The PDK used here is IHP SG13G2 with a modified .lib file: the timing, capacitance and power values were changed, while the .lef, .gds and wire RC files are unchanged. All results below are for the modified .lib, and differ from what the original PDK gives.

$ cat config.mk
export PLATFORM = ihp-sg13g2
export DESIGN_NAME = efuse_array_mgr
export DESIGN_NICKNAME = d
export VERILOG_FILES = /design/src/rtl/efuse_pkg.sv /design/src/rtl/efuse_shadow_bank.sv /design/src/rtl/efuse_array_mgr.sv
export SDC_FILE = /design/constraint.sdc
export NUM_CORES = 1
export LEC_CHECK = 0
export BUFFER_PORTS_ARGS = -buffer_cell sg13g2_buf_4
export CAP_MARGIN = 5
export CORE_ASPECT_RATIO = 0.6
export CORE_MARGIN = 22
export CORE_UTILIZATION = 35
export CTS_BUF_LIST = sg13g2_buf_4 sg13g2_buf_8 sg13g2_buf_16
export CTS_CLUSTER_SIZE = 7
export DETAILED_ROUTE_END_ITERATION = 8
export LIB_FILES = /design/modified/sg13g2_stdcell_typ_1p20V_25C.lib
export PLACE_DENSITY = 0.62
export RECOVER_POWER = 25
export SETUP_SLACK_MARGIN = 0.5
export SYNTH_ARGS = -nofsm -noshare
export SYNTH_HDL_FRONTEND = slang
export SYNTH_SLANG_ARGS = --single-unit
$ cat constraint.sdc
create_clock -name clk -period 3.8 [get_ports clk]
set_input_delay 0.57 -clock clk [delete_from_list [all_inputs] [get_ports clk]]
set_output_delay 0.57 -clock clk [all_outputs]
set_load 0.03 [all_outputs]
$ cat src/rtl/efuse_pkg.sv
// Shared definitions for the eFuse array manager: FSM states, error codes
// and default geometry.
package efuse_pkg;

  localparam int DEFAULT_DATA_W    = 32;
  localparam int DEFAULT_NUM_WORDS = 4;

  typedef enum logic [1:0] {
    SCAN   = 2'd0,
    READY  = 2'd1,
    PGM    = 2'd2,
    REREAD = 2'd3
  } efuseState_e;

  localparam logic [1:0] ERR_NONE      = 2'b00;
  localparam logic [1:0] ERR_NOT_BLANK = 2'b01;
  localparam logic [1:0] ERR_REJECT    = 2'b10;
  localparam logic [1:0] ERR_VERIFY    = 2'b11;

endpackage

$ cat src/rtl/efuse_shadow_bank.sv
// NUM_WORDS x DATA_W shadow copy of the fuse array: one write port, every
// word visible at once on a flat read-out bus.
module efuse_shadow_bank
  import efuse_pkg::*;
#(
  parameter int DATA_W    = DEFAULT_DATA_W,
  parameter int NUM_WORDS = DEFAULT_NUM_WORDS,
  parameter int ADDR_W    = $clog2(NUM_WORDS)
) (
  input  logic                          clk,
  input  logic                          rst,
  input  logic                          we_i,
  input  logic [ADDR_W-1:0]             waddr_i,
  input  logic [DATA_W-1:0]             wdata_i,
  output logic [NUM_WORDS*DATA_W-1:0]   rdata_o
);

  logic [DATA_W-1:0] mem_q [NUM_WORDS];

  always_ff @(posedge clk or posedge rst) begin
    if (rst) begin
      for (int i = 0; i < NUM_WORDS; i++) begin
        mem_q[i] <= '0;
      end
    end else if (we_i) begin
      mem_q[waddr_i] <= wdata_i;
    end
  end

  for (genvar g = 0; g < NUM_WORDS; g++) begin : gen_flat
    assign rdata_o[g*DATA_W +: DATA_W] = mem_q[g];
  end

endmodule

$ cat src/rtl/efuse_array_mgr.sv
// eFuse array manager: scans all words into a shadow bank after reset, then
// serves write-once program requests. Build option EFUSE_PGM_VERIFY_EN adds
// a read-back compare after each burn.
module efuse_array_mgr
  import efuse_pkg::*;
#(
  parameter int DATA_W    = DEFAULT_DATA_W,
  parameter int NUM_WORDS = DEFAULT_NUM_WORDS,
  parameter int ADDR_W    = $clog2(NUM_WORDS)
) (
  input  logic                          clk,
  input  logic                          rst,
  input  logic                          efuse_bypass_i,
  input  logic [NUM_WORDS*DATA_W-1:0]   bypass_data_i,
  input  logic                          pgm_req_i,
  input  logic [ADDR_W-1:0]             pgm_addr_i,
  input  logic [DATA_W-1:0]             pgm_data_i,
  output logic                          pgm_busy_o,
  output logic                          pgm_ack_o,
  output logic                          pgm_err_o,
  output logic [1:0]                    pgm_err_code_o,
  output logic [NUM_WORDS*DATA_W-1:0]   efuse_out_o,
  output logic                          efuse_valid_o,
  output logic                          ctrl_read_o,
  output logic                          ctrl_write_o,
  output logic [ADDR_W-1:0]             ctrl_addr_o,
  output logic [DATA_W-1:0]             ctrl_wdata_o,
  input  logic                          ctrl_rd_done_i,
  input  logic                          ctrl_wr_done_i,
  input  logic [DATA_W-1:0]             ctrl_rdata_i
);

  efuseState_e                  state_q, state_d;
  logic [ADDR_W-1:0]            scanIdx_q, scanIdx_d;
  logic [ADDR_W-1:0]            pgmAddr_q, pgmAddr_d;
  logic [DATA_W-1:0]            pgmData_q, pgmData_d;
  logic [ADDR_W-1:0]            ctrlAddr_q, ctrlAddr_d;
  logic [DATA_W-1:0]            ctrlWdata_q, ctrlWdata_d;
  logic                         ctrlRead_q, ctrlRead_d;
  logic                         ctrlWrite_q, ctrlWrite_d;
  logic                         busy_q, busy_d;
  logic                         ack_q, ack_d;
  logic                         err_q, err_d;
  logic [1:0]                   errCode_q, errCode_d;
  logic                         valid_q, valid_d;
  logic                         reqPrev_q;
  logic [NUM_WORDS*DATA_W-1:0]  efuseOut_q;

  logic [NUM_WORDS*DATA_W-1:0]  shadowFlat;
  logic                         shadowWe;
  logic [ADDR_W-1:0]            shadowWaddr;
  logic                         reqEdge;
  logic                         rdDone;
  logic                         wrDone;
  logic                         addrInRange;
  logic [DATA_W-1:0]            targetWord;

  // Done pulses only count while the matching request is actually on the bus.
  assign reqEdge     = pgm_req_i & ~reqPrev_q;
  assign rdDone      = ctrl_rd_done_i & ctrlRead_q & ((state_q == SCAN) || (state_q == REREAD));
  assign wrDone      = ctrl_wr_done_i & ctrlWrite_q & (state_q == PGM);
  assign addrInRange = (int'(pgm_addr_i) < NUM_WORDS);
  assign targetWord  = addrInRange ? shadowFlat[pgm_addr_i*DATA_W +: DATA_W] : '0;
  assign shadowWe    = rdDone;
  assign shadowWaddr = (state_q == SCAN) ? scanIdx_q : pgmAddr_q;

  efuse_shadow_bank #(
    .DATA_W    (DATA_W),
    .NUM_WORDS (NUM_WORDS),
    .ADDR_W    (ADDR_W)
  ) u_shadow (
    .clk     (clk),
    .rst     (rst),
    .we_i    (shadowWe),
    .waddr_i (shadowWaddr),
    .wdata_i (ctrl_rdata_i),
    .rdata_o (shadowFlat)
  );

  always_comb begin
    state_d     = state_q;
    scanIdx_d   = scanIdx_q;
    pgmAddr_d   = pgmAddr_q;
    pgmData_d   = pgmData_q;
    ctrlAddr_d  = ctrlAddr_q;
    ctrlWdata_d = ctrlWdata_q;
    ctrlRead_d  = 1'b0;
    ctrlWrite_d = 1'b0;
    busy_d      = busy_q;
    ack_d       = 1'b0;
    err_d       = 1'b0;
    errCode_d   = errCode_q;
    valid_d     = valid_q;

    case (state_q)
      SCAN: begin
        ctrlRead_d = 1'b1;
        ctrlAddr_d = scanIdx_q;
        if (rdDone) begin
          if (scanIdx_q == ADDR_W'(NUM_WORDS - 1)) begin
            ctrlRead_d = 1'b0;
            valid_d    = 1'b1;
            state_d    = READY;
          end else begin
            scanIdx_d  = scanIdx_q + ADDR_W'(1);
            ctrlAddr_d = scanIdx_q + ADDR_W'(1);
          end
        end
      end

      READY: begin
        if (reqEdge) begin
          if (efuse_bypass_i || !addrInRange) begin
            err_d     = 1'b1;
            errCode_d = ERR_REJECT;
          end else if (targetWord != '0) begin
            err_d     = 1'b1;
            errCode_d = ERR_NOT_BLANK;
          end else begin
            pgmAddr_d = pgm_addr_i;
            pgmData_d = pgm_data_i;
            busy_d    = 1'b1;
            state_d   = PGM;
          end
        end
      end

      PGM: begin
        ctrlWrite_d = 1'b1;
        ctrlAddr_d  = pgmAddr_q;
        ctrlWdata_d = pgmData_q;
        if (wrDone) begin
          ctrlWrite_d = 1'b0;
          state_d     = REREAD;
        end
      end

      REREAD: begin
        ctrlRead_d = 1'b1;
        ctrlAddr_d = pgmAddr_q;
        if (rdDone) begin
          ctrlRead_d = 1'b0;
          busy_d     = 1'b0;
          state_d    = READY;
`ifdef EFUSE_PGM_VERIFY_EN
          if (ctrl_rdata_i != pgmData_q) begin
            err_d     = 1'b1;
            errCode_d = ERR_VERIFY;
          end else begin
            ack_d     = 1'b1;
            errCode_d = ERR_NONE;
          end
`else
          ack_d     = 1'b1;
          errCode_d = ERR_NONE;
`endif
        end
      end

      default: state_d = SCAN;
    endcase

    // A request outside READY is turned away without touching the active access.
    if (reqEdge && (state_q != READY)) begin
      err_d     = 1'b1;
      errCode_d = ERR_REJECT;
    end
  end

  always_ff @(posedge clk or posedge rst) begin
    if (rst) begin
      state_q     <= SCAN;
      scanIdx_q   <= '0;
      pgmAddr_q   <= '0;
      pgmData_q   <= '0;
      ctrlAddr_q  <= '0;
      ctrlWdata_q <= '0;
      ctrlRead_q  <= 1'b0;
      ctrlWrite_q <= 1'b0;
      busy_q      <= 1'b0;
      ack_q       <= 1'b0;
      err_q       <= 1'b0;
      errCode_q   <= ERR_NONE;
      valid_q     <= 1'b0;
      reqPrev_q   <= 1'b0;
      efuseOut_q  <= '0;
    end else begin
      state_q     <= state_d;
      scanIdx_q   <= scanIdx_d;
      pgmAddr_q   <= pgmAddr_d;
      pgmData_q   <= pgmData_d;
      ctrlAddr_q  <= ctrlAddr_d;
      ctrlWdata_q <= ctrlWdata_d;
      ctrlRead_q  <= ctrlRead_d;
      ctrlWrite_q <= ctrlWrite_d;
      busy_q      <= busy_d;
      ack_q       <= ack_d;
      err_q       <= err_d;
      errCode_q   <= errCode_d;
      valid_q     <= valid_d;
      reqPrev_q   <= pgm_req_i;
      efuseOut_q  <= efuse_bypass_i ? bypass_data_i : shadowFlat;
    end
  end

  assign pgm_busy_o     = busy_q;
  assign pgm_ack_o      = ack_q;
  assign pgm_err_o      = err_q;
  assign pgm_err_code_o = errCode_q;
  assign efuse_out_o    = efuseOut_q;
  assign efuse_valid_o  = valid_q;
  assign ctrl_read_o    = ctrlRead_q;
  assign ctrl_write_o   = ctrlWrite_q;
  assign ctrl_addr_o    = ctrlAddr_q;
  assign ctrl_wdata_o   = ctrlWdata_q;

endmodule
$ cat ihp-sg13g2_excerpts/config.mk
# Excerpt of ihp-sg13g2/config.mk
# A value set with ?= is a default, which the design's own settings replace.
export DONT_USE_CELLS += \
sg13g2_lgcp_1 \
sg13g2_sighold \
sg13g2_slgcp_1 \
sg13g2_dfrbp_2
export IO_PLACER_V ?= Metal2
export IO_PLACER_H ?= Metal3
export CORE_MARGIN ?= 17.5
export PLACE_DENSITY ?= 0.65
export MIN_ROUTING_LAYER    ?= Metal2
export MAX_ROUTING_LAYER    ?= Metal5
$ cat ihp-sg13g2_excerpts/tech.lef
# Excerpt of ihp-sg13g2/lef/sg13g2_tech.lef
LAYER Metal2
  TYPE ROUTING ;
  DIRECTION VERTICAL ;
  PITCH 0.48 ;
  WIDTH 0.20 ;
END Metal2
LAYER Metal3
  TYPE ROUTING ;
  DIRECTION HORIZONTAL ;
  PITCH 0.42 ;
  WIDTH 0.20 ;
END Metal3
LAYER Metal4
  TYPE ROUTING ;
  DIRECTION VERTICAL ;
  PITCH 0.48 ;
  WIDTH 0.20 ;
END Metal4
LAYER Metal5
  TYPE ROUTING ;
  DIRECTION HORIZONTAL ;
  PITCH 0.42 ;
  WIDTH 0.20 ;
END Metal5
# Excerpt of ihp-sg13g2/lef/sg13g2_stdcell.lef
SITE CoreSite
  CLASS CORE ;
  SIZE 0.48 BY 3.78 ;
END CoreSite
$ cat ihp-sg13g2_excerpts/setRC.tcl
# Excerpt of ihp-sg13g2/setRC.tcl
# Resistance in kohm and capacitance in pF, per um of wire. Final timing uses extracted values instead.
set_layer_rc -layer Metal2 -resistance 2.53519E-03 -capacitance 1.69121E-04
set_layer_rc -layer Metal3 -resistance 1.54329E-03 -capacitance 1.82832E-04
set_layer_rc -layer Metal4 -resistance 6.31424E-04 -capacitance 1.66454E-04
set_layer_rc -layer Metal5 -resistance 6.84051E-04 -capacitance 8.57431E-05
set_wire_rc -signal -resistance 2.07259E-03 -capacitance 1.73072E-04
set_wire_rc -clock -resistance 2.48603E-03 -capacitance 1.44812E-04
$ cat ihp-sg13g2_excerpts/modified/cells.lib
/* modified .lib: these are not the original PDK's values */
/* An excerpt, not the whole library; the values are the modified ones that the flow read. It holds,
   for a selection of cell families, the type with the most total area after synthesis of the first
   run. Some cells of the worst setup path after layout of the first run are included. Delay tables
   are given for some arcs of that path, cut to the rows and columns near its slews and loads. Where
   several tables fit an arc's edges, the slowest sets its delay; tables that set no delay on this
   path are left out. The other tables are samples, cut to their first index points. Other cells,
   attributes and tables are omitted. */
/* /design/modified/sg13g2_stdcell_typ_1p20V_25C.lib (modified) */
library (sg13g2_stdcell_typ_1p20V_25C) {
  delay_model : table_lookup;
  capacitive_load_unit (1,pf);
  leakage_power_unit : "1pW";
  time_unit : "1ns";
  voltage_unit : "1V";
  nom_voltage : 1.2;
  power_lut_template (POWER_7x7ds1) {
    variable_1 : input_transition_time;
    variable_2 : total_output_net_capacitance;
  }
  lu_table_template (TIMING_DELAY_7x7ds1) {
    variable_1 : input_net_transition;
    variable_2 : total_output_net_capacitance;
  }
  power_lut_template (passive_POWER_7x1ds1) {
    variable_1 : input_transition_time;
  }
  cell (sg13g2_a21oi_1) {
    area : 9.072;
    cell_leakage_power : 298.785;
    pin (Y) {
      direction : "output";
      function : "!((A1*A2)+B1)";
      timing () {
        related_pin : "A1";
        timing_sense : negative_unate;
        timing_type : combinational;
        cell_rise (TIMING_DELAY_7x7ds1) {
          index_1 ("0.0186, 0.0966");
          index_2 ("0.001, 0.0234");
          values ( \
            "0.022986, 0.0875645", \
            "0.0355974, 0.103469" \
          );
        }
      }
    }
    pin (A1) {
      direction : "input";
      capacitance : 0.00295364;
    }
    pin (A2) {
      direction : "input";
      capacitance : 0.0029885;
    }
    pin (B1) {
      direction : "input";
      capacitance : 0.00282072;
    }
  }
  cell (sg13g2_and2_1) {
    area : 9.072;
    cell_leakage_power : 304.118;
    pin (X) {
      direction : "output";
      function : "(A*B)";
      timing () {
        related_pin : "A";
        timing_sense : positive_unate;
        timing_type : combinational;
        cell_rise (TIMING_DELAY_7x7ds1) {
          index_1 ("0.0186, 0.0966");
          index_2 ("0.001, 0.0234");
          values ( \
            "0.0497231, 0.101311", \
            "0.0738654, 0.126184" \
          );
        }
      }
    }
    pin (A) {
      direction : "input";
      capacitance : 0.00292394;
    }
    pin (B) {
      direction : "input";
      capacitance : 0.00291654;
    }
  }
  cell (sg13g2_buf_1) {
    area : 7.2576;
    cell_leakage_power : 209.602;
    pin (X) {
      direction : "output";
      function : "A";
      timing () {
        related_pin : "A";
        timing_sense : positive_unate;
        timing_type : combinational;
        cell_rise (TIMING_DELAY_7x7ds1) {
          index_1 ("0.0186, 0.0966, 0.174, 0.3294");
          index_2 ("0.039, 0.0648");
          values ( \
            "0.0858011, 0.124642", \
            "0.104152, 0.142933", \
            "0.115745, 0.154591", \
            "0.13294, 0.17161" \
          );
        }
      }
    }
    pin (A) {
      direction : "input";
      capacitance : 0.0026708;
    }
  }
  cell (sg13g2_buf_4) {
    area : 14.5152;
    pin (X) {
      direction : "output";
      function : "A";
      timing () {
        related_pin : "A";
        timing_sense : positive_unate;
        timing_type : combinational;
        cell_fall (TIMING_DELAY_7x7ds1) {
          index_1 ("0.0186, 0.0966");
          index_2 ("0.001, 0.0936, 0.156");
          values ( \
            "0.0337201, 0.0683888, 0.0875119", \
            "0.0539164, 0.0891297, 0.108338" \
          );
        }
      }
    }
    pin (A) {
      direction : "input";
      capacitance : 0.00436854;
    }
  }
  cell (sg13g2_dfrbpq_1) {
    area : 48.9888;
    cell_leakage_power : 1082.29;
    pin (Q) {
      direction : "output";
      function : "IQ";
      timing () {
        related_pin : "CLK";
        timing_sense : non_unate;
        timing_type : rising_edge;
        cell_rise (TIMING_DELAY_7x7ds1) {
          index_1 ("0.0186, 0.0966, 0.174");
          index_2 ("0.001, 0.0234, 0.039");
          values ( \
            "0.0797191, 0.112994, 0.135085", \
            "0.0988803, 0.132448, 0.154598", \
            "0.111972, 0.145478, 0.167622" \
          );
        }
      }
    }
    pin (CLK) {
      direction : "input";
      capacitance : 0.00246502;
      internal_power () {
        rise_power (passive_POWER_7x1ds1) {
          index_1 ("0.0186, 0.0966");
          values ( \
            "0.0140294, 0.0135388" \
          );
        }
      }
    }
    pin (D) {
      direction : "input";
      capacitance : 0.00126346;
    }
    pin (RESET_B) {
      direction : "input";
      capacitance : 0.00452713;
    }
    ff (IQ,IQN) {
      clear : "RESET_B'";
      clocked_on : "CLK";
      next_state : "D";
    }
  }
  cell (sg13g2_inv_1) {
    area : 5.4432;
    cell_leakage_power : 156.248;
    pin (Y) {
      direction : "output";
      function : "!(A)";
      timing () {
        related_pin : "A";
        timing_sense : negative_unate;
        timing_type : combinational;
        cell_rise (TIMING_DELAY_7x7ds1) {
          index_1 ("0.0186, 0.0966");
          index_2 ("0.001, 0.0234");
          values ( \
            "0.0127501, 0.0526361", \
            "0.0246967, 0.078975" \
          );
        }
      }
    }
    pin (A) {
      direction : "input";
      capacitance : 0.00240866;
    }
  }
  cell (sg13g2_mux2_1) {
    area : 18.144;
    cell_leakage_power : 500.068;
    pin (X) {
      direction : "output";
      function : "(!S*A0)+(S*A1)";
      internal_power () {
        related_pin : "S";
        rise_power (POWER_7x7ds1) {
          index_1 ("0.0186, 0.0966");
          index_2 ("0.001, 0.0234");
          values ( \
            "0.0109829, 0.0114434", \
            "0.0108724, 0.0113095" \
          );
        }
      }
    }
    pin (A0) {
      direction : "input";
      capacitance : 0.00258591;
    }
    pin (A1) {
      direction : "input";
      capacitance : 0.00268269;
    }
    pin (S) {
      direction : "input";
      capacitance : 0.00469679;
    }
  }
  cell (sg13g2_mux2_2) {
    area : 19.9584;
    pin (X) {
      direction : "output";
      function : "(!S*A0)+(S*A1)";
      timing () {
        related_pin : "S";
        timing_sense : negative_unate;
        timing_type : combinational;
        when : "(A0 * !A1)";
        cell_fall (TIMING_DELAY_7x7ds1) {
          index_1 ("0.0186, 0.0966, 0.174");
          index_2 ("0.001, 0.0468");
          values ( \
            "0.107173, 0.159831", \
            "0.129522, 0.182349", \
            "0.143798, 0.196495" \
          );
        }
      }
    }
    pin (A0) {
      direction : "input";
      capacitance : 0.00257803;
    }
    pin (A1) {
      direction : "input";
      capacitance : 0.002674;
    }
    pin (S) {
      direction : "input";
      capacitance : 0.00468923;
    }
  }
  cell (sg13g2_nand2_1) {
    area : 7.2576;
    cell_leakage_power : 180.365;
    pin (Y) {
      direction : "output";
      function : "!(A*B)";
    }
    pin (A) {
      direction : "input";
      capacitance : 0.00265506;
    }
    pin (B) {
      direction : "input";
      capacitance : 0.00273987;
    }
  }
  cell (sg13g2_nand4_1) {
    area : 10.8864;
    pin (Y) {
      direction : "output";
      function : "!(A*B*C*D)";
      timing () {
        related_pin : "A";
        timing_sense : negative_unate;
        timing_type : combinational;
        cell_fall (TIMING_DELAY_7x7ds1) {
          index_1 ("0.0186, 0.0966");
          index_2 ("0.001, 0.0234, 0.039");
          values ( \
            "0.0537137, 0.222037, 0.337192", \
            "0.0782868, 0.253331, 0.368917" \
          );
        }
      }
    }
    pin (A) {
      direction : "input";
      capacitance : 0.00264135;
    }
    pin (B) {
      direction : "input";
      capacitance : 0.00276951;
    }
    pin (C) {
      direction : "input";
      capacitance : 0.00278674;
    }
    pin (D) {
      direction : "input";
      capacitance : 0.00275939;
    }
  }
  cell (sg13g2_nor2_2) {
    area : 10.8864;
    pin (Y) {
      direction : "output";
      function : "!(A+B)";
      timing () {
        related_pin : "A";
        timing_sense : negative_unate;
        timing_type : combinational;
        cell_fall (TIMING_DELAY_7x7ds1) {
          index_1 ("0.0186, 0.0966");
          index_2 ("0.001, 0.0234");
          values ( \
            "0.0132411, 0.0284575", \
            "0.0273783, 0.051501" \
          );
        }
      }
    }
    pin (A) {
      direction : "input";
      capacitance : 0.00638365;
    }
    pin (B) {
      direction : "input";
      capacitance : 0.00616475;
    }
  }
  cell (sg13g2_nor4_2) {
    area : 21.7728;
    cell_leakage_power : 309.279;
    pin (Y) {
      direction : "output";
      function : "!(A+B+C+D)";
      timing () {
        related_pin : "A";
        timing_sense : negative_unate;
        timing_type : combinational;
        cell_rise (TIMING_DELAY_7x7ds1) {
          index_1 ("0.0186, 0.0966, 0.174");
          index_2 ("0.001, 0.0468");
          values ( \
            "0.0622742, 0.216224", \
            "0.0765296, 0.230787", \
            "0.0858558, 0.241726" \
          );
        }
      }
      internal_power () {
        related_pin : "D";
        rise_power (POWER_7x7ds1) {
          index_1 ("0.0186, 0.0966, 0.174");
          index_2 ("0.001, 0.0468, 0.078");
          values ( \
            "0.0112717, 0.0122551, 0.0122312", \
            "0.0107825, 0.0115216, 0.0116434", \
            "0.0111899, 0.0113081, 0.0114168" \
          );
        }
      }
    }
    pin (A) {
      direction : "input";
      capacitance : 0.00633477;
    }
    pin (B) {
      direction : "input";
      capacitance : 0.00628888;
    }
    pin (C) {
      direction : "input";
      capacitance : 0.00623927;
    }
    pin (D) {
      direction : "input";
      capacitance : 0.00608737;
    }
  }
  cell (sg13g2_o21ai_1) {
    area : 9.072;
    cell_leakage_power : 277.342;
    pin (Y) {
      direction : "output";
      function : "!((A1+A2)*B1)";
      timing () {
        related_pin : "A1";
        timing_sense : negative_unate;
        timing_type : combinational;
        cell_rise (TIMING_DELAY_7x7ds1) {
          index_1 ("0.0186, 0.0966");
          index_2 ("0.039, 0.0648");
          values ( \
            "0.244928, 0.375933", \
            "0.269117, 0.400307" \
          );
        }
      }
    }
    pin (A1) {
      direction : "input";
      capacitance : 0.0028321;
    }
    pin (A2) {
      direction : "input";
      capacitance : 0.0028061;
    }
    pin (B1) {
      direction : "input";
      capacitance : 0.00269609;
    }
  }
  cell (sg13g2_or2_1) {
    area : 9.072;
    cell_leakage_power : 180.385;
    pin (X) {
      direction : "output";
      function : "(A+B)";
      timing () {
        related_pin : "A";
        timing_sense : positive_unate;
        timing_type : combinational;
        cell_rise (TIMING_DELAY_7x7ds1) {
          index_1 ("0.0186, 0.0966, 0.174");
          index_2 ("0.001, 0.0234, 0.039");
          values ( \
            "0.0293107, 0.0636173, 0.0862025", \
            "0.0486358, 0.0832146, 0.105827", \
            "0.0610984, 0.0961293, 0.118721" \
          );
        }
      }
    }
    pin (A) {
      direction : "input";
      capacitance : 0.002765;
    }
    pin (B) {
      direction : "input";
      capacitance : 0.00257277;
    }
  }
}
(results with the modified .lib)
* Word level (Yosys, flattened, before mapping) *
Index checks and enable logic that the tools add are counted.

word-level totals
  bits of input ports = 200
  register bits = 337
  output and inout bits = 170

operators by class
  multiplexer cells = 40
  shift-type cells = 1
  reductions and logical operators = 14
  add/sub/neg operators = 1
  bitwise gates (word level) = 9
  equality and inequality tests = 15
  order comparisons = 2

operators by type and width
  kind                                                         number
  bitwise mux 128 bit                                          1
  2-to-1 mux 128 bit                                           1
  variable part select 128 x 8 -> 32 bit                       1
  demux 32 bit (select 2 bit)                                  1
  2-to-1 mux 32 bit                                            1
  nonzero test 32 bit                                          1
  2-to-1 mux 2 bit                                             15
  2-to-1 mux 1 bit                                             16
  inequality test 2 bit (second input constant)                6
  case mux 2 bit (2 select lines)                              2
  case mux 2 bit (4 select lines)                              1
  AND reduction 4 bit                                          2
  AND reduction 7 bit                                          1
  equality test 2 bit (second input constant)                  3
  AND 1 bit                                                    5
  AND reduction 5 bit                                          1
  inequality test 2 x 1 -> 1 bit (second input constant)       2
  inequality test 4 bit (second input constant)                1
  case mux 1 bit (2 select lines)                              2
  nonzero test 2 bit                                           2
  >= comparator 3 bit (second input constant)                  1
  less-than comparator 3 x 1 -> 1 bit (second input constant)  1
  inequality test 3 x 2 -> 1 bit (second input constant)       1
  inequality test 3 bit (second input constant)                1
  other kinds (10)                                             13

* Depth between registers and ports, before layout *
Gate-level depths: netlist of the first run.

  depth after elaboration = 8
  depth in mapped cells = 9

* Cells and area by module *
A second synthesis of the first run with hierarchy kept.

unflattened totals
  cells, all modules = 817
  area total of the unflattened synthesis = 24205.9 sq um

by module, submodules not included
  module             sequential area each (sq um)  times used  cells an instance  area an instance (sq um)
  efuse_array_mgr    10238.7                       1           540                15288.1
  efuse_shadow_bank  6270.6                        1           277                8917.8

* Worst setup path after synthesis of the first run *
No wires, ideal clock.

  kind = input to register
  start = input pgm_addr_i[0]
  end = register pgmData_q[10]
  path buffers = 2
  setup time = 0.060 ns
  stages = 8
  data arrival time = 1.161 ns
  path slack = 2.579 ns
  cell sequence = nor4_2 nand4_1 nor4_2 nor2_2 o21ai_1 buf_8 buf_16 mux2_1

between the ends
  cells in the longest elaborated chain, start to end = 4

RTL lines
  element                                 line                    text
  from (decl)                             efuse_array_mgr.sv:16   input logic [ADDR_W-1:0] pgm_addr_i,
  variable part select 128 x 8 -> 32 bit  efuse_array_mgr.sv:63   assign targetWord = addrInRange ? shadowFlat[pgm_addr_i*DATA_W +: DATA_W] : '0;
  nonzero test 32 bit                     efuse_array_mgr.sv:116  end else if (targetWord != '0) begin
  NOT 1 bit (no source line)              n/a
  AND reduction 4 bit (no source line)    n/a
  to (signal assigned)                    efuse_array_mgr.sv:191  pgmData_q <= pgmData_d;
  to (decl)                               efuse_array_mgr.sv:36   logic [DATA_W-1:0] pgmData_q, pgmData_d;

No other way between the ends.
A chain may end at the register's enable or synchronous reset.

* Final worst setup path of the first run *
  start = input pgm_addr_i[0]
  end = register pgmData_q[29]

Same word-level chain as after synthesis.

* Use of the excerpt's cells after synthesis of the first run *
instances and area
  cell              number  total area (sq um)
  dfrbpq_1          337     16509.2
  mux2_1            313     5679.1
  nor4_2            16      348.4
  buf_1             25      181.4
  mux2_2            9       179.6
  nand2_1           14      101.6
  buf_4             6       87.1
  nand4_1           7       76.2
  o21ai_1           8       72.6
  inv_1             13      70.8
  a21oi_1           6       54.4
  and2_1            5       45.4
  or2_1             3       27.2
  nor2_2            1       10.9
  other types (16)  71      820.0
  all cells         834     24263.9

* Slew, load and delay along the final worst setup path of the first run *
With extracted wires. A load is pins plus wire; the timer also models wire resistance, so a delay can differ from the table's value at that load.

launch
  kind = input to register
  input arrival = 0.5700 ns

arcs
  cell     arc    edge in and out  wire delay to the input (ns)  input transition (ns)  output load (pF)  arc delay (ns)
  buf_4    A->X   fall->fall       0.0001                        0.0001                 0.0480            0.0452
  nor4_2   A->Y   fall->rise       0.0023                        0.0275                 0.0040            0.0738
  nand4_1  A->Y   rise->fall       0.0000                        0.0541                 0.0161            0.1805
  nor4_2   C->Y   fall->rise       0.0005                        0.1940                 0.0116            0.1126
  nor2_2   A->Y   rise->fall       0.0001                        0.0943                 0.0178            0.0447
  o21ai_1  A1->Y  fall->rise       0.0004                        0.0294                 0.0416            0.2609
  buf_1    A->X   rise->rise       0.0015                        0.3176                 0.0503            0.1479
  buf_1    A->X   rise->rise       0.0013                        0.1136                 0.0513            0.1245
  mux2_2   S->X   rise->fall       0.0010                        0.1154                 0.0017            0.1338

end of the path
  data arrival time = 1.7012 ns
  data required time = 3.8880 ns
  path slack = 2.1867 ns

(results with the modified .lib)
==> metrics, run 1 <==
status finished clean; CTS resizes 0; Post-DP HPWL 46.0 mm; Synth area leaders dfrbpq_1 68%, mux2_1 23%, nor4_2 1.4%; r2r endpoint pgmData_q[29]; Hold-fix buffers, CTS 0; Final GP Congestion 0.551; final-report hold violation count 0; share of the synthesized area in the top cell type 68.0%; via total after detailed routing 7897; yosys warns 1; # IOs 370; most common cell after layout, fill and taps aside dfrbpq_1; Residual DRC 0; final setup vio count 0; Post-DRT Antenna Nets 0; sequential area share after synthesis 68.0%; CTS H-tree depth 3; cts bufs inserted 58; die height 248 um; Final Max Tran Viols 0; Rows 53; Sink Count 337; R2R setup slack 2.44 ns; first-pass GRT wire length 80.6 mm; post-layout minimum cycle time 1.61 ns; static leakage 4380 nW; Least-Margin Pin Slew 0.318 ns; nets@finish 1523; vias in the first global route 9241; wire length per cell 42.2 um; worst hold start efuse_valid_o; crit-path max cell delay 0.26 ns; core area 68000 um2; Pwr Total 15.4 mW; end of the worst hold path efuse_valid_o; worst skew pair latency 0.15 ns; starting DRC count in detailed routing 239; share of cells above drive strength 1 31.6%; critical path cell sequence buf_4 -> nor4_2 -> nand4_1 -> nor4_2 -> nor2_2 -> o21ai_1 -> buf_1 -> buf_1 -> mux2_2; fmax 620 MHz; DP Area 29900 um2; Worst Reg-to-Reg Cells 8; worst r2r src u_shadow.rdata_o[12]; Synth Register Bits 337; hold depth 1; ANT cells 0; Pre-antenna DRT Iters 4; clk buf depth 3; Die W 384 um; post-layout instance area 32500 um2; Syn Inst Count 834; predominant post-synthesis flop cell dfrbpq_1; RSZ-0062 raised after global routing no; slew margin rel. 87.3%; Hold Path Class flop to flop; GRT Util Overall 7.60%; largest net degree at the start of global routing 9; max-fanout violation count 0; Slowest cell on crit path o21ai_1; PwrDens 474 nW/um2; most frequent cells in the layout 337 x dfrbpq_1, 324 x buf_4, 313 x mux2_1, 145 x buf_1, 65 x buf_16; Clock transition at path regs 0.01 ns; effective utilization at floorplan 35.7%; endpoint class of the critical path flop; well tap count 0; Port Buffers 369; via/cell ratio 5.94; Netlist cell types 30; Synth Cell Area 24300 um2; Setup Skew 0.00650 ns; top fanout value on the critical path 8; CTS root buf buf_16; critical path type input pin to flop; CTS tree built; Post-CTS Setup Repair Bufs 0; die area 95200 um2; worst vdd ir 5950 uV; # fillers 3637; critical path launch point type input pin; CP Data Required Time 3.89 ns; Routed WL 56.2 mm; Mean Syn Cell Area 29.1 um2; Worst EP arrival 1.70 ns; GR Overflow Total 0; final period utilization 42.5%; initial antenna violation count 0; Setup TNS 0 ns; P&R area growth vs syn 34.1%; Hold WS 0.140 ns; Max Cap Violations 0; Yosys top cell by area dfrbpq_1; Net Count, Synth 1034
[through the flow]
step / setup WS [ns] / util [%] / cells
2_1_floorplan: 1.66 / - / 834
3_3_place_gp: 2.00 / 43.9 / 1263
3_5_place_dp: 1.98 / 43.9 / 1263
4_1_cts: 2.17 / 48.3 / 1330
5_1_grt: 2.06 / 47.9 / 1330
6_report: 2.19 / 47.9 / 1330
[routing by layer]
layer   wire length (um)  global-route usage [%]  part of all wire (%)
Metal5                 0                       0                     0
Metal4               166                  0.0536                  0.30
Metal3             24800                    12.5                    44
Metal2             31200                    18.5                    56
[cell usage after synthesis (2+ instances only)]
cell      instances
nor4_1           15
buf_4             6
o21ai_1           8
nor2b_1           2
buf_16            3
a21o_1            4
a22oi_1           3
nor3_1            5
nand2_1          14
nor4_2           16
and2_1            5
buf_2             8
mux2_2            9
inv_1            13
nand3_1           3
a21oi_1           6
nand4_1           7
or2_2             2
buf_1            25
or2_1             3
dfrbpq_1        337
a221oi_1          3
mux2_1          313
nor2_1           18
[cells by family (layout without fill, tap and decap cells)]
group                  after synthesis  after routing  share of synthesized area, %
buffers and inverters               56            552                          2.36
muxes                              322            322                          24.1
AOI/OAI and AO/OA                   24             24                          1.05
DFF                                337            337                          68.0
and+or+nand+nor                     95             95                          4.41
[worst max-delay path, delay by kind of cell]
kind                   cells  cell delay (ns)
buffers and inverters      3             0.32
AND/OR/NAND/NOR            4             0.40
AO/OA/AOI/OAI              1             0.26
multiplexers               1             0.13
[cell type report]
cell class / count / area (um2) / share of cell area (%)
sequential: 337 / 16500 / 50.7
inverter: 13 / 70.8 / 0.217
timing repair buffer: 472 / 5800 / 17.8
multi-input combinational: 441 / 7180 / 22.1
clock inverter: 1 / 5.44 / 0.0167
clock buffer: 66 / 2970 / 9.13
[sequential cells by signal, summed over array words and instances (netlist names)]
register          flops
ctrl_wdata_o         32
ctrl_write_o          1
pgm_err_o             1
ctrl_addr_o           2
ctrl_read_o           1
state_q               2
pgmData_q            32
efuse_valid_o         1
reqPrev_q             1
pgm_err_code_o        2
efuse_out_o         128
pgm_busy_o            1
pgmAddr_q             2
scanIdx_q             2
pgm_ack_o             1
u_shadow.rdata_o    128
[how the worst max path moves through the flow]
stage | cells past startpoint | slack (ns) | from | end
after global placement | 9 | 2.00 | pgm_addr_i[0] | pgmData_q[29]
after floorplan | 1 | 1.66 | rst | ctrl_addr_o[0]
after detailed placement | 9 | 1.98 | pgm_addr_i[0] | pgmData_q[29]
final | 9 | 2.19 | pgm_addr_i[0] | pgmData_q[29]
after global routing | 9 | 2.06 | pgm_addr_i[0] | pgmData_q[29]
after CTS | 9 | 2.17 | pgm_addr_i[0] | pgmData_q[29]
[power by group]
group          switching [mW]  internal [mW]  total (mW)
sequential              0.489           8.05        8.54
clock                    1.18           3.16        4.35
combinational            1.07           1.46        2.53
total                    2.74           12.7        15.4
No activity file was read; power rests on OpenSTA's default activity.
==> inputs of run 2 (changes only) <==
- clock period: 3.8 -> 1.56 ns (I/O delays scaled with it)
(results with the modified .lib)
==> run 2 against run 1 <==
Effect of this change: power increased by 150%; global-route usage increased by 0.24 points; clock skew about the same; worst setup slack got worse by 1.8 ns; sequential share of layout area decreased by 1.4 points; die area unchanged; via count increased by 4.1%; combinational power increased to 2.6 times the previous value; critical endpoint is now pgmAddr_q[1]; largest power group unchanged.
==> metrics, run 2 (same netlist as run 1, synthesis figures left out) <==
endpoint class of the critical path flop; Hold Path Class flop to flop; initial antenna violation count 0; Routed WL 58.0 mm; Worst Reg-to-Reg Cells 15; r2r endpoint pgmAddr_q[1]; Hold-fix buffers, CTS 0; Final GP Congestion 0.548; R2R setup slack 0.43 ns; starting DRC count in detailed routing 363; Metal4 WL post-DR 572 um; effective utilization at floorplan 35.7%; largest net degree at the start of global routing 9; Metal3 WL post-DR 25.9 mm; first-pass GRT wire length 82.4 mm; DR top layer Metal4; PwrDens 1130 nW/um2; final setup vio count 0; share of cells above drive strength 1 35.8%; worst vdd ir 15800 uV; vias in the first global route 9473; Die W 384 um; status finished clean; cts bufs inserted 58; die area 95200 um2; worst r2r src u_shadow.rdata_o[96]; ANT cells 0; worst hold start efuse_valid_o; # IOs 370; Pre-antenna DRT Iters 4; hold depth 1; GR Overflow Total 0; Setup TNS 0 ns; via total after detailed routing 8219; Post-DRT Antenna Nets 0; die height 248 um; Post-DP HPWL 47.0 mm; Sink Count 337; worst skew pair latency 0.15 ns; P&R area growth vs syn 38.0%; max-fanout violation count 0; post-layout minimum cycle time 1.13 ns; Final Max Tran Viols 0; # fillers 3605; most common cell after layout, fill and taps aside buf_4; final-report hold violation count 0; Max Cap Violations 0; CTS H-tree depth 3; Clock transition at path regs 0.01 ns; final period utilization 72.7%; via/cell ratio 6.01; critical path type flop to flop; Setup Skew 0.00641 ns; RSZ-0062 raised after global routing yes; slew margin rel. 86.8%; Port Buffers 369; Worst EP arrival 1.22 ns; GRT Util Overall 7.84%; critical path launch point type flop; total routed wire length on the Metal2 layer 31.6 mm; fmax 881 MHz; Pwr Total 37.9 mW; Residual DRC 0; most frequent cells in the layout 369 x buf_4, 334 x dfrbpq_1, 313 x mux2_1, 118 x buf_1, 68 x buf_16; Least-Margin Pin Slew 0.332 ns; core area 68000 um2; CP Data Required Time 1.64 ns; static leakage 4320 nW; end of the worst hold path efuse_valid_o; top fanout value on the critical path 3; CTS tree built; well tap count 0; wire length per cell 42.5 um; Rows 53; clk buf depth 3; nets@finish 1560; CTS root buf buf_16
run 2: through the flow:
| stage | cell area [um2] | hold WS [ns] | std cells | util, % | setup WS [ns] |
|---|---|---|---|---|---|
| CTS | 33300 | 0.110 | 1359 | 49.0 | 0.447 |
| detailed placement | 30000 | 0.137 | 1276 | 44.1 | 0.262 |
| global placement | 30000 | 0.136 | 1276 | 44.1 | 0.298 |
| global route | 33500 | 0.141 | 1367 | 49.2 | 0.327 |
| floorplan | 24300 | 0.141 | 834 | - | 0.675 |
| finish | 33500 | 0.137 | 1367 | 49.2 | 0.425 |
run 2: power by group:
group	internal, mW	total, mW	switching [mW]
Combinational	3.88	6.56	2.68
Clock	7.71	10.6	2.86
Sequential	19.6	20.8	1.17
run 2: what timing repair did:
item	4_1_cts	5_1_grt
gates resized for setup	28	10
setup buffers	16	8
cloned	0	0
pin swaps	5	2
setup endpoints to repair	36	64
run 2: final cells by class:
cell class / count / area, um2 / share of cell area, %
clock buffer: 66 / 2970 / 8.88
clock inverter: 1 / 5.44 / 0.0163
inverter: 13 / 70.8 / 0.211
multi-input combinational: 441 / 7190 / 21.5
sequential: 337 / 16500 / 49.3
timing repair buffer: 509 / 6720 / 20.1
run 2: metal layers:
layer   GRT usage (%)  vias to the layer above
Metal2           19.0                     3833
Metal4              0                        0
Metal1              -                     4334
Metal5              0                        -
Metal3           13.0                       52
run 2: worst max-delay path: stages, from the launching register on:
cell and delay [ns]:
dfrbpq_1 0.11, nor4_2 0.08, nand4_1 0.29, nor4_2 0.13, o21ai_1 0.10, buf_1 0.05
buf_1 0.03, buf_1 0.03, buf_1 0.03, buf_1 0.03, buf_1 0.03, buf_1 0.03
buf_1 0.04, buf_1 0.04, buf_1 0.03, o21ai_1 0.02
run 2: worst max path at each step:
stage | start | to | slack, ns | cells past startpoint
final | u_shadow.rdata_o[96] | pgmAddr_q[1] | 0.43 | 15
after global routing | u_shadow.rdata_o[91] | pgmAddr_q[1] | 0.33 | 15
after global placement | pgm_addr_i[0] | pgmData_q[3] | 0.30 | 9
after detailed placement | pgm_addr_i[0] | pgmData_q[1] | 0.26 | 9
after floorplan | pgm_addr_i[0] | pgmData_q[10] | 0.68 | 8
after CTS | u_shadow.rdata_o[91] | pgmAddr_q[1] | 0.45 | 15
==> inputs of run 3 (changes only) <==
- ABC_AREA: not set -> 1
- PLACE_DENSITY: 0.62 -> 0.63
- clock period: 1.56 -> 1 ns (I/O delays scaled with it)
(results with the modified .lib)
==> run 3 against run 2 <==
Effect of this change: clock power increased by 56%; sequential power increased by 65%; first-iteration DRC count down 11%.
==> metrics, run 3 <==
Synth Register Bits 337; critical path launch point type flop; Sink Count 337; top fanout value on the critical path 3; Metal3 WL post-DR 28.5 mm; most common cell in the netlist dfrbpq_1; Hold Path Class input pin to flop; largest net degree at the start of global routing 9; crit path to pgm_err_code_o[0]; R2R setup slack 0.23 ns; clk buf depth 3; die height 253 um; most frequent cells in the layout 367 x buf_4, 314 x dfrbpq_1, 182 x nor2_2, 160 x mux2_1, 127 x buf_1; Netlist cell types 24; Syn Inst Count 1167; predominant post-synthesis flop cell dfrbpq_1; crit-path max cell delay 0.10 ns; Rows 55; yosys warns 1; final period utilization 77.1%; # IOs 370; slew margin rel. 93.5%; Final Max Tran Viols 0; cts bufs inserted 58; fmax 1300 MHz; share of the synthesized area in the top cell type 64.7%; final-report hold violation count 0; Commonest cells post-synth 337 x dfrbpq_1, 222 x nor2_1, 160 x mux2_1; wire length per cell 35.9 um; vias in the first global route 11000; CP Data Required Time 1.09 ns; worst skew pair latency 0.15 ns; core area 72400 um2; status finished clean; ANT cells 0; final setup vio count 0; Net Count, Synth 1367; Reg power frac 52.3%; worst r2r src u_shadow.rdata_o[23]; Slowest cell on crit path dfrbpq_1; nets@finish 1991; CTS tree built; effective utilization at floorplan 35.2%; Internal 52.7 mW; Worst Reg-to-Reg Cells 14; P&R area growth vs syn 50.3%; Routed WL 64.7 mm; placed cells 1632; post-layout instance area 38400 um2; worst hold start pgm_data_i[31]; Clock transition at path regs 0.01 ns; Mean Syn Cell Area 21.9 um2; DP Area 31800 um2; first-pass GRT wire length 92.5 mm; CTS root buf buf_16; starting DRC count in detailed routing 323; well tap count 0; via total after detailed routing 10100; cell mode on critical path buf_1; Synth Cell Area 25500 um2; Residual DRC 0; endpoint class of the critical path flop; Metal4 WL post-DR 307 um; critical path cell sequence nor2_2 -> nand2_2 -> nor2_1 -> nand2_2 -> nor3_2 -> buf_1 -> buf_1 -> buf_1 -> buf_1 -> buf_1 -> nor3_2 -> nor3_2 -> nor3_1 -> nor2_1; GR Overflow Total 0; Setup Skew 0.00514 ns; share of cells above drive strength 1 50.5%; Setup TNS 0 ns; RSZ-0062 raised after global routing yes; worst setup path start u_shadow.rdata_o[23]; Pre-antenna DRT Iters 4; Least-Margin Pin Slew 0.162 ns; CTS H-tree depth 3; max-fanout violation count 0; r2r endpoint pgm_err_code_o[0]; Sw Ratio 19.8%; non-filler instance count after layout 1803; PwrDens 1710 nW/um2; via/cell ratio 5.59; Post-DRT Antenna Nets 0; Psw 13.0 mW; combinational power share 22.5%; Yosys top cell by area dfrbpq_1; most common cell after layout, fill and taps aside buf_4; total routed wire length on the Metal2 layer 35.9 mm; sequential area share after synthesis 64.7%; Post-DP HPWL 50.7 mm; Synth area leaders dfrbpq_1 65%, mux2_1 11%, nor2_1 6.3%; Final GP Congestion 0.534; GRT Util Overall 8.24%; post-layout minimum cycle time 0.771 ns; Port Buffers 369; Max Cap Violations 0; worst vdd ir 26600 uV; critical path type flop to flop; Worst EP arrival 0.86 ns; static leakage 4480 nW; Die W 393 um; initial antenna violation count 0; die area 99400 um2; Clock power frac 25.1%
-- run 3: metal layers --
layer   track usage [%]  share of wire [%]  up-vias
Metal1                -                  -     5366
Metal2             20.0                 56     4656
Metal3             13.6                 44       60
Metal4                0               0.47        0
Metal5                0                  0        -
-- run 3: cell families after synthesis --
family,count (synthesis),share of synthesized area [%]
flip-flops,337,64.7
AND/OR/NAND/NOR,329,10.9
AO/OA/AOI/OAI,179,6.80
buffers and inverters,162,6.19
multiplexers,160,11.4
-- run 3: area by class of cell --
class,count,area [um2]
Fill cell,3781,34100
Sequential cell,337,16600
Timing Repair Buffer,619,9790
Multi-Input combinational cell,668,8400
Clock buffer,66,2970
Inverter,107,611
Clock inverter,6,32.7
-- run 3: worst min-delay path by stage --
stage,end,slack (ns),cells past startpoint
6_report,pgmData_q[31],0.09,3
5_1_grt,pgmData_q[22],0.05,3
4_1_cts,reqPrev_q,0.02,1
3_5_place_dp,efuse_valid_o,0.13,2
3_3_place_gp,efuse_valid_o,0.14,2
2_1_floorplan,pgmAddr_q[1],0.14,2
-- run 3: through the flow --
stage                     utilization [%]  hold WS [ns]  setup slack [ns]  total power [mW]
after detailed placement             43.9         0.135             0.110              46.5
after global placement               43.9         0.135             0.121              46.3
after global routing                 52.9        0.0530             0.155              67.7
after CTS                            51.4        0.0181             0.226              65.0
after floorplan                         -         0.138             0.370              41.2
final                                52.9        0.0902             0.229              65.7
-- run 3: repair_timing --
item,4_1_cts,5_1_grt
hold buffers,0,0
resized for setup,254,129
setup buffers,75,24
endpoints found under the hold margin,0,0
pin swaps,26,17
endpoints found under the setup margin,238,221
-- run 3: power groups by stage --
stage	combinational [mW]	sequential (mW)	clock [mW]
after global placement	12.0	34.3	0
after global routing	15.8	34.8	17.2
final	14.8	34.4	16.5
after floorplan	6.14	35.1	0
after CTS	13.9	34.4	16.7
after detailed placement	12.2	34.3	0
-- run 3: worst max-delay path, delay by kind of cell (launching register included) --
kind / cells / cell delay, ns
simple gates: 9 / 0.43
flops: 1 / 0.10
buf+inv: 5 / 0.17
